## src/rtl/spi_flash_resp.sv

```systemverilog
// SPI-flash READ (0x03) responder, mode 0, MSB first. SCK/CS/MOSI are oversampled
// in clk; bytes are fetched through a one-outstanding read handshake and streamed on MISO.
module spi_flash_resp #(
  parameter int          ADDR_W      = 24,
  parameter int          SYNC_STAGES = 2,
  parameter logic [7:0]  READ_CMD    = 8'h03
) (
  input  logic              clk,
  input  logic              rst_n,
  input  logic              spi_flash_clk,
  input  logic              spi_flash_cs,
  input  logic              spi_flash_mosi,
  output logic              spi_flash_miso,
  output logic              mem_rd_valid,
  output logic [ADDR_W-1:0] mem_rd_addr,
  input  logic              mem_rd_ready,
  input  logic              mem_rd_rvalid,
  input  logic [7:0]        mem_rd_rdata,
  output logic              busy,
  output logic              cmd_err,
  output logic              underrun
);

  typedef enum logic [2:0] {IDLE, CMD, ADDR, FETCH, DATA, IGNORE} state_t;
  state_t state, state_nxt;

  logic [SYNC_STAGES-1:0] sck_sync, cs_sync, mosi_sync;
  logic sck_s, cs_s, mosi_s, sck_p, cs_p;

  always_ff @(posedge clk or negedge rst_n) begin
    if (!rst_n) begin
      sck_sync  <= '0;
      cs_sync   <= '1;
      mosi_sync <= '0;
      sck_p     <= 1'b0;
      cs_p      <= 1'b1;
    end else begin
      sck_sync  <= {sck_sync[SYNC_STAGES-2:0], spi_flash_clk};
      cs_sync   <= {cs_sync[SYNC_STAGES-2:0], spi_flash_cs};
      mosi_sync <= {mosi_sync[SYNC_STAGES-2:0], spi_flash_mosi};
      sck_p     <= sck_s;
      cs_p      <= cs_s;
    end
  end

  assign sck_s  = sck_sync[SYNC_STAGES-1];
  assign cs_s   = cs_sync[SYNC_STAGES-1];
  assign mosi_s = mosi_sync[SYNC_STAGES-1];

  logic sck_rise, sck_fall, cs_fall;
  assign sck_rise = ~cs_s & sck_s & ~sck_p;
  assign sck_fall = ~cs_s & ~sck_s & sck_p;
  assign cs_fall  = cs_p & ~cs_s;

  logic [4:0]        bit_cnt;
  logic [23:0]       in_sr, in_nxt;
  logic [ADDR_W-1:0] addr, addr_inc, issue_addr;
  logic [7:0]        out_sr, nxt_byte, load_byte;
  logic [2:0]        out_cnt;
  logic              buf_full, req_q, awaiting, drop;

  assign in_nxt   = {in_sr[22:0], mosi_s};
  assign addr_inc = addr + ADDR_W'(1);

  logic cmd_done, cmd_bad, addr_done, load, rsp_arrive, rsp_ok, have_byte;
  logic in_flight, req_evt, issue, drop_set;

  assign cmd_done   = (state == CMD) && sck_rise && (bit_cnt == 5'd7);
  assign cmd_bad    = cmd_done && (in_nxt[7:0] != READ_CMD);
  assign addr_done  = (state == ADDR) && sck_rise && (bit_cnt == 5'd23);
  assign load       = sck_fall && ((state == FETCH) || ((state == DATA) && (out_cnt == 3'd7)));
  assign rsp_arrive = mem_rd_rvalid && awaiting;
  assign rsp_ok     = rsp_arrive && !drop;
  // A response landing on the load cycle is forwarded straight to the shifter.
  assign have_byte  = buf_full || rsp_ok;
  assign load_byte  = buf_full ? nxt_byte : (rsp_ok ? mem_rd_rdata : 8'hFF);
  assign in_flight  = mem_rd_valid || awaiting;
  assign req_evt    = addr_done || load;
  assign issue      = (req_evt || req_q) && !in_flight && !cs_s;
  assign issue_addr = addr_done ? in_nxt[ADDR_W-1:0] : (load ? addr_inc : addr);
  // Whatever is in flight when CS rises or the byte is skipped is stale.
  assign drop_set   = in_flight && (cs_s || (load && !have_byte));
  assign busy       = (state != IDLE);

  always_ff @(posedge clk or negedge rst_n) begin
    if (!rst_n) state <= IDLE;
    else        state <= state_nxt;
  end

  always_comb begin
    state_nxt = state;
    case (state)
      IDLE:    if (cs_fall) state_nxt = CMD;
      CMD:     if (cmd_done) state_nxt = cmd_bad ? IGNORE : ADDR;
      ADDR:    if (addr_done) state_nxt = FETCH;
      FETCH:   if (load) state_nxt = DATA;
      default: state_nxt = state;
    endcase
    if (cs_s) state_nxt = IDLE;
  end

  always_ff @(posedge clk or negedge rst_n) begin
    if (!rst_n) begin
      spi_flash_miso <= 1'b0;
      mem_rd_valid   <= 1'b0;
      mem_rd_addr    <= '0;
      cmd_err        <= 1'b0;
      underrun       <= 1'b0;
      bit_cnt        <= '0;
      in_sr          <= '0;
      addr           <= '0;
      out_sr         <= '0;
      out_cnt        <= '0;
      nxt_byte       <= '0;
      buf_full       <= 1'b0;
      req_q          <= 1'b0;
      awaiting       <= 1'b0;
      drop           <= 1'b0;
    end else begin
      cmd_err  <= cmd_bad;
      underrun <= load && !have_byte;

      if (mem_rd_valid && mem_rd_ready) mem_rd_valid <= 1'b0;
      else if (issue) begin
        mem_rd_valid <= 1'b1;
        mem_rd_addr  <= issue_addr;
      end

      if (mem_rd_valid && mem_rd_ready) awaiting <= 1'b1;
      else if (mem_rd_rvalid)           awaiting <= 1'b0;

      if (rsp_arrive)    drop <= 1'b0;
      else if (drop_set) drop <= 1'b1;

      if (issue)        req_q <= 1'b0;
      else if (req_evt) req_q <= 1'b1;

      if (cs_s) begin
        bit_cnt        <= '0;
        buf_full       <= 1'b0;
        req_q          <= 1'b0;
        spi_flash_miso <= 1'b0;
        out_cnt        <= '0;
      end else begin
        if (state == IDLE) bit_cnt <= '0;
        else if (sck_rise && ((state == CMD) || (state == ADDR))) begin
          in_sr   <= in_nxt;
          bit_cnt <= (cmd_done || addr_done) ? 5'd0 : bit_cnt + 5'd1;
        end

        if (addr_done) addr <= in_nxt[ADDR_W-1:0];

        if (load) begin
          spi_flash_miso <= load_byte[7];
          out_sr         <= {load_byte[6:0], 1'b0};
          out_cnt        <= '0;
          addr           <= addr_inc;
          buf_full       <= 1'b0;
        end else if (sck_fall && (state == DATA)) begin
          spi_flash_miso <= out_sr[7];
          out_sr         <= {out_sr[6:0], 1'b0};
          out_cnt        <= out_cnt + 3'd1;
        end

        if (rsp_ok && !load) begin
          nxt_byte <= mem_rd_rdata;
          buf_full <= 1'b1;
        end
      end
    end
  end

endmodule

```

## config.mk

```make
export PLATFORM = ihp-sg13g2
export DESIGN_NAME = spi_flash_resp
export DESIGN_NICKNAME = d
export VERILOG_FILES = /design/src/rtl/spi_flash_resp.sv
export SDC_FILE = /design/constraint.sdc
export NUM_CORES = 1
export LEC_CHECK = 0
export BUFFER_PORTS_ARGS = -buffer_cell sg13g2_buf_4
export CELL_PAD_IN_SITES_DETAIL_PLACEMENT = 0
export CELL_PAD_IN_SITES_GLOBAL_PLACEMENT = 1
export CORE_MARGIN = 18
export CORE_UTILIZATION = 45
export DETAILED_ROUTE_END_ITERATION = 12
export PLACE_DENSITY_LB_ADDON = 0.05
export SLEW_MARGIN = 20
export SYNTH_ARGS = -nofsm -noshare
export SYNTH_HDL_FRONTEND = slang
export SYNTH_SLANG_ARGS = --single-unit
```

## constraint.sdc

```tcl
create_clock -name clk -period 1.6 [get_ports clk]
set_input_delay 0.32 -clock clk [delete_from_list [all_inputs] [get_ports clk]]
set_output_delay 0.32 -clock clk [all_outputs]
set_load 0.02 [all_outputs]
```

==> run_results.csv <==
group,metric,value,unit
place,hpwl,13600,um
place,gp_congestion,0.457,
synth,syn_avg_cell_area,18.3,um^2
setup_path,end_kind,"flip-flop",
clock_tree,clockBufferDepth,3,
setup_path,critical_path_buf_inv_count,3,
pwr,vdd_drop_max,8270,uV
place,port_buffers,43,
clock_tree,cts_sinks,113,
global_route,grt.busiest_layer,"Metal2",
setup_path,rrSetupSlack,70,ps
pwr,p_leak,0.667,uW
pwr,cellPowerDensity,664,mW/mm^2
sta,worstMarginPinSlew,292,ps
synth,synth_area,0.00992,mm^2
sta,slew-limit-headroom,88.4,%
worst_hold_path,hold_depth,2,
sta,max_freq,0.653,GHz
synth,synth_seq_cells,113,
place,pre_cts_slack,36.9,ps
run_status,outcome,"finished with violations",
setup_path,path_cells,"nand4_1, buf_2, nor4_2, buf_2, and3_1, buf_1, nand4_1, and3_1, a22oi_1",
pwr,p_switching,1320,uW
sta,final.min_clock_period,1530,ps
pwr,swShare,15.9,%
clock_tree,clock-root-buffer,"buf_8",
drt,via_count,4323,
global_route,overflow,0,
setup_path,start_kind,"flip-flop",
global_route,grt_use_metal2,19.2,%
sta,finalMaxSlewViolations,0,
drt,first_iter_violations,238,
global_route,grt_max_degree,17,
drt,firstDrtPassIters,4,
synth,synth-seq-area-share,55.8,%
sta,hold_viol_final,0,
pwr,p_clk_share,49.6,%
synth,ys.flop_type,"dfrbpq_1",
drt,antenna_left,0,
layout,area_growth_syn_to_layout,26.7,%
global_route,antenna_found_initial,0,
synth,syn_inst,542,
clock_tree,cts_buffers,49,
setup_path,slowest_delay,230,ps
worst_hold_path,hp-start,"spi_flash_cs",
floorplan,num_io_pins,44,
global_route,use_metal3,12.2,%
floorplan,row_count,39,
drt,via_per_inst,6.18,
place,dpl.cell_count,629,
clock_tree,htreeDepth,5,
floorplan,coreArea,0.0218,mm^2
setup_path,crit_path_start,"addr[0]$_DFFE_PN0P_",
global_route,grt_pass1_vias,4530,
sta,setup_violations,0,
setup_path,crit_arrival,1770,ps
layout,fin_cells,700,
layout,fin_util,57.7,%
floorplan,die_y,184,um
layout,diodes,0,
floorplan,die_x,184,um
global_route,grt_first_pass_wirelength,29500,um
global_route,grt_usage,7.68,%
layout,drive_gt1_share,18.4,%
clock_tree,insertion_delay,370,ps
worst_hold_path,min_to,"cs_sync[0]$_DFF_PN1_",
drt,remaining_drc_errors,0,
setup_path,worstPathMaxFanout,6,
pwr,internal-power,7020,uW
drt,wire_per_inst,26.3,um
floorplan,tap_cells,0,
layout,nets,702,
setup_path,timing.rr.start,"addr[0]$_DFFE_PN0P_",
synth,ys_types,32,
setup_path,critPathRequiredTime,1840,ps
setup_path,path_class,"reg2reg",
drt,routed_wl,18400,um
pwr,pwr-share-seq,47.6,%
run,maxCapViolations,0,
floorplan,initial_core_util,45.5,%
sta,min_period_over_period,95.8,%
pwr,p_comb_share,2.7,%
sta,setup_ws,68.0,ps
run_status,violations,"max-fanout violations",
clock_tree,clk_pin_slew_worst_paths,20,ps
layout,n_fill_cell,1163,
setup_path,reg2reg_to,"mem_rd_addr[19]$_DFFE_PN0P_",
setup_path,crit_family,"simple AND/OR/NAND/NOR gates",
setup_path,reg2reg_depth,9,
sta,rsz0062_at_grt,"true",
clock_tree,cts_tree,"built",
sta,clock_skew,6.20,ps
floorplan,fp.dieArea,0.0340,mm^2
synth,yosys_warnings,1,
global_route,grtUsagemetal4,0.0397,%
synth,syn_nets,557,
worst_hold_path,hp-class,"in2reg",
sta,fanout_violations,1,
setup_path,critPathSlowestCell,"dfrbpq_1",
Yosys cell counts, types with 5 or more instances:
cell type  number  area share, %
and2_1         12            1.1
buf_8           5            1.2
and3_1          7           0.90
nor2_1         36            2.6
xnor2_1         7            1.0
nor2b_1         7           0.64
inv_1          49            2.7
nand2b_1        8           0.73
or2_1           5           0.46
nor4_1         13            1.4
nand2_1        44            3.2
buf_1          13           0.95
nor3_1         21            1.9
dfrbpq_1      113             56
a22oi_1        10            1.1
a221oi_1       21            3.1
nand3_1        19            1.7
nand4_1        13            1.4
a21oi_1        24            2.2
mux2_1         41            7.5
o21ai_1        32            2.9
nand3b_1        8            1.0
buf_2          13            1.2
and4_1          7            1.0
sequential cells by signal, summed over array words and instances, names as in the netlist, 2 cells and up:
signal	cells
cs_sync	2
out_cnt	3
sck_sync	2
out_sr	7
nxt_byte	8
mem_rd_addr	24
addr	24
in_sr	23
bit_cnt	5
state	3
mosi_sync	2
worst max-delay path by stage:
| stage | end | slack [ps] | cells past startpoint |
|---|---|---|---|
| after global routing | mem_rd_addr[10]$_DFFE_PN0P_ | -30 | 10 |
| after global placement | mem_rd_addr[12]$_DFFE_PN0P_ | 110 | 9 |
| after CTS | mem_rd_addr[19]$_DFFE_PN0P_ | 40 | 7 |
| after floorplan | mem_rd_addr[6]$_DFFE_PN0P_ | 160 | 10 |
| final | mem_rd_addr[19]$_DFFE_PN0P_ | 70 | 9 |
| after detailed placement | mem_rd_addr[19]$_DFFE_PN0P_ | 40 | 7 |
cells in the final DEF, fill, tap and decap left out, types with 2 or more instances in the layout:
master,n
dfrbpq_1,113
a22oi_1,10
nor2_1,36
mux2_1,41
buf_2,19
buf_1,57
nor4_2,5
nor3_1,21
buf_8,39
nor4_1,10
buf_4,45
nand3b_1,8
a21o_1,2
dlygate4sd3_1,2
nand4_1,13
o21ai_1,32
nand2_1,44
nand2b_1,8
a21oi_1,24
a221oi_1,21
buf_16,16
and4_1,7
nand3_1,19
and2_1,11
inv_1,64
or2_1,5
xnor2_1,7
and3_1,7
nor2b_1,7
cell type report:
| class | instances | area, um^2 | share of cell area [%] |
|---|---|---|---|
| multi-input combinational | 345 | 3760 | 29.9 |
| clock inverter | 15 | 81.6 | 0.650 |
| sequential | 113 | 5540 | 44.1 |
| inverter | 49 | 267 | 2.12 |
| timing repair buffer | 129 | 1410 | 11.2 |
| clock buffer | 49 | 1500 | 12.0 |
power groups by stage:
stage | clock (uW) | sequential, uW | combinational, uW
floorplan | 0 | 3980 | 123
global placement | 0 | 4000 | 223
detailed placement | 0 | 4000 | 227
CTS | 4180 | 3970 | 229
global route | 4360 | 3980 | 257
finish | 4140 | 3970 | 228
cells by family (layout without fill, tap and decap cells):
group / Yosys count / in the layout / synth area share [%]
flops: 113 / 113 / 55.8
mux: 41 / 41 / 7.50
compound gates: 91 / 91 / 9.82
xor+xnor: 8 / 8 / 1.17
buf+inv: 84 / 242 / 6.60
simple gates: 205 / 205 / 19.1
what timing repair did:
action	in CTS	in global routing
setup buffers	0	5
endpoints found under the setup margin	0	21
resized for setup	0	8
hold endpoints to repair	0	2
hold buffers	0	2
per-stage QoR:
| stage | instance area (um^2) | power (uW) | TNS, ps | hold WS (ps) |
|---|---|---|---|---|
| 2_1_floorplan | 9920 | 4110 | 0 | 184 |
| 3_3_place_gp | 10900 | 4220 | 0 | 186 |
| 3_5_place_dp | 10900 | 4230 | 0 | 187 |
| 4_1_cts | 12400 | 8380 | 0 | 15.9 |
| 5_1_grt | 12600 | 8590 | -40.8 | 28.8 |
| 6_report | 12600 | 8340 | 0 | 68.5 |
routing by layer:
layer,wire length [um],vias up,part of all wire (%)
Metal1,-,2308,-
Metal5,0,-,0
Metal3,8140,50,44
Metal2,9970,1965,54
Metal4,280,0,1.5
Note: power is estimated with default switching activity, not from simulation.
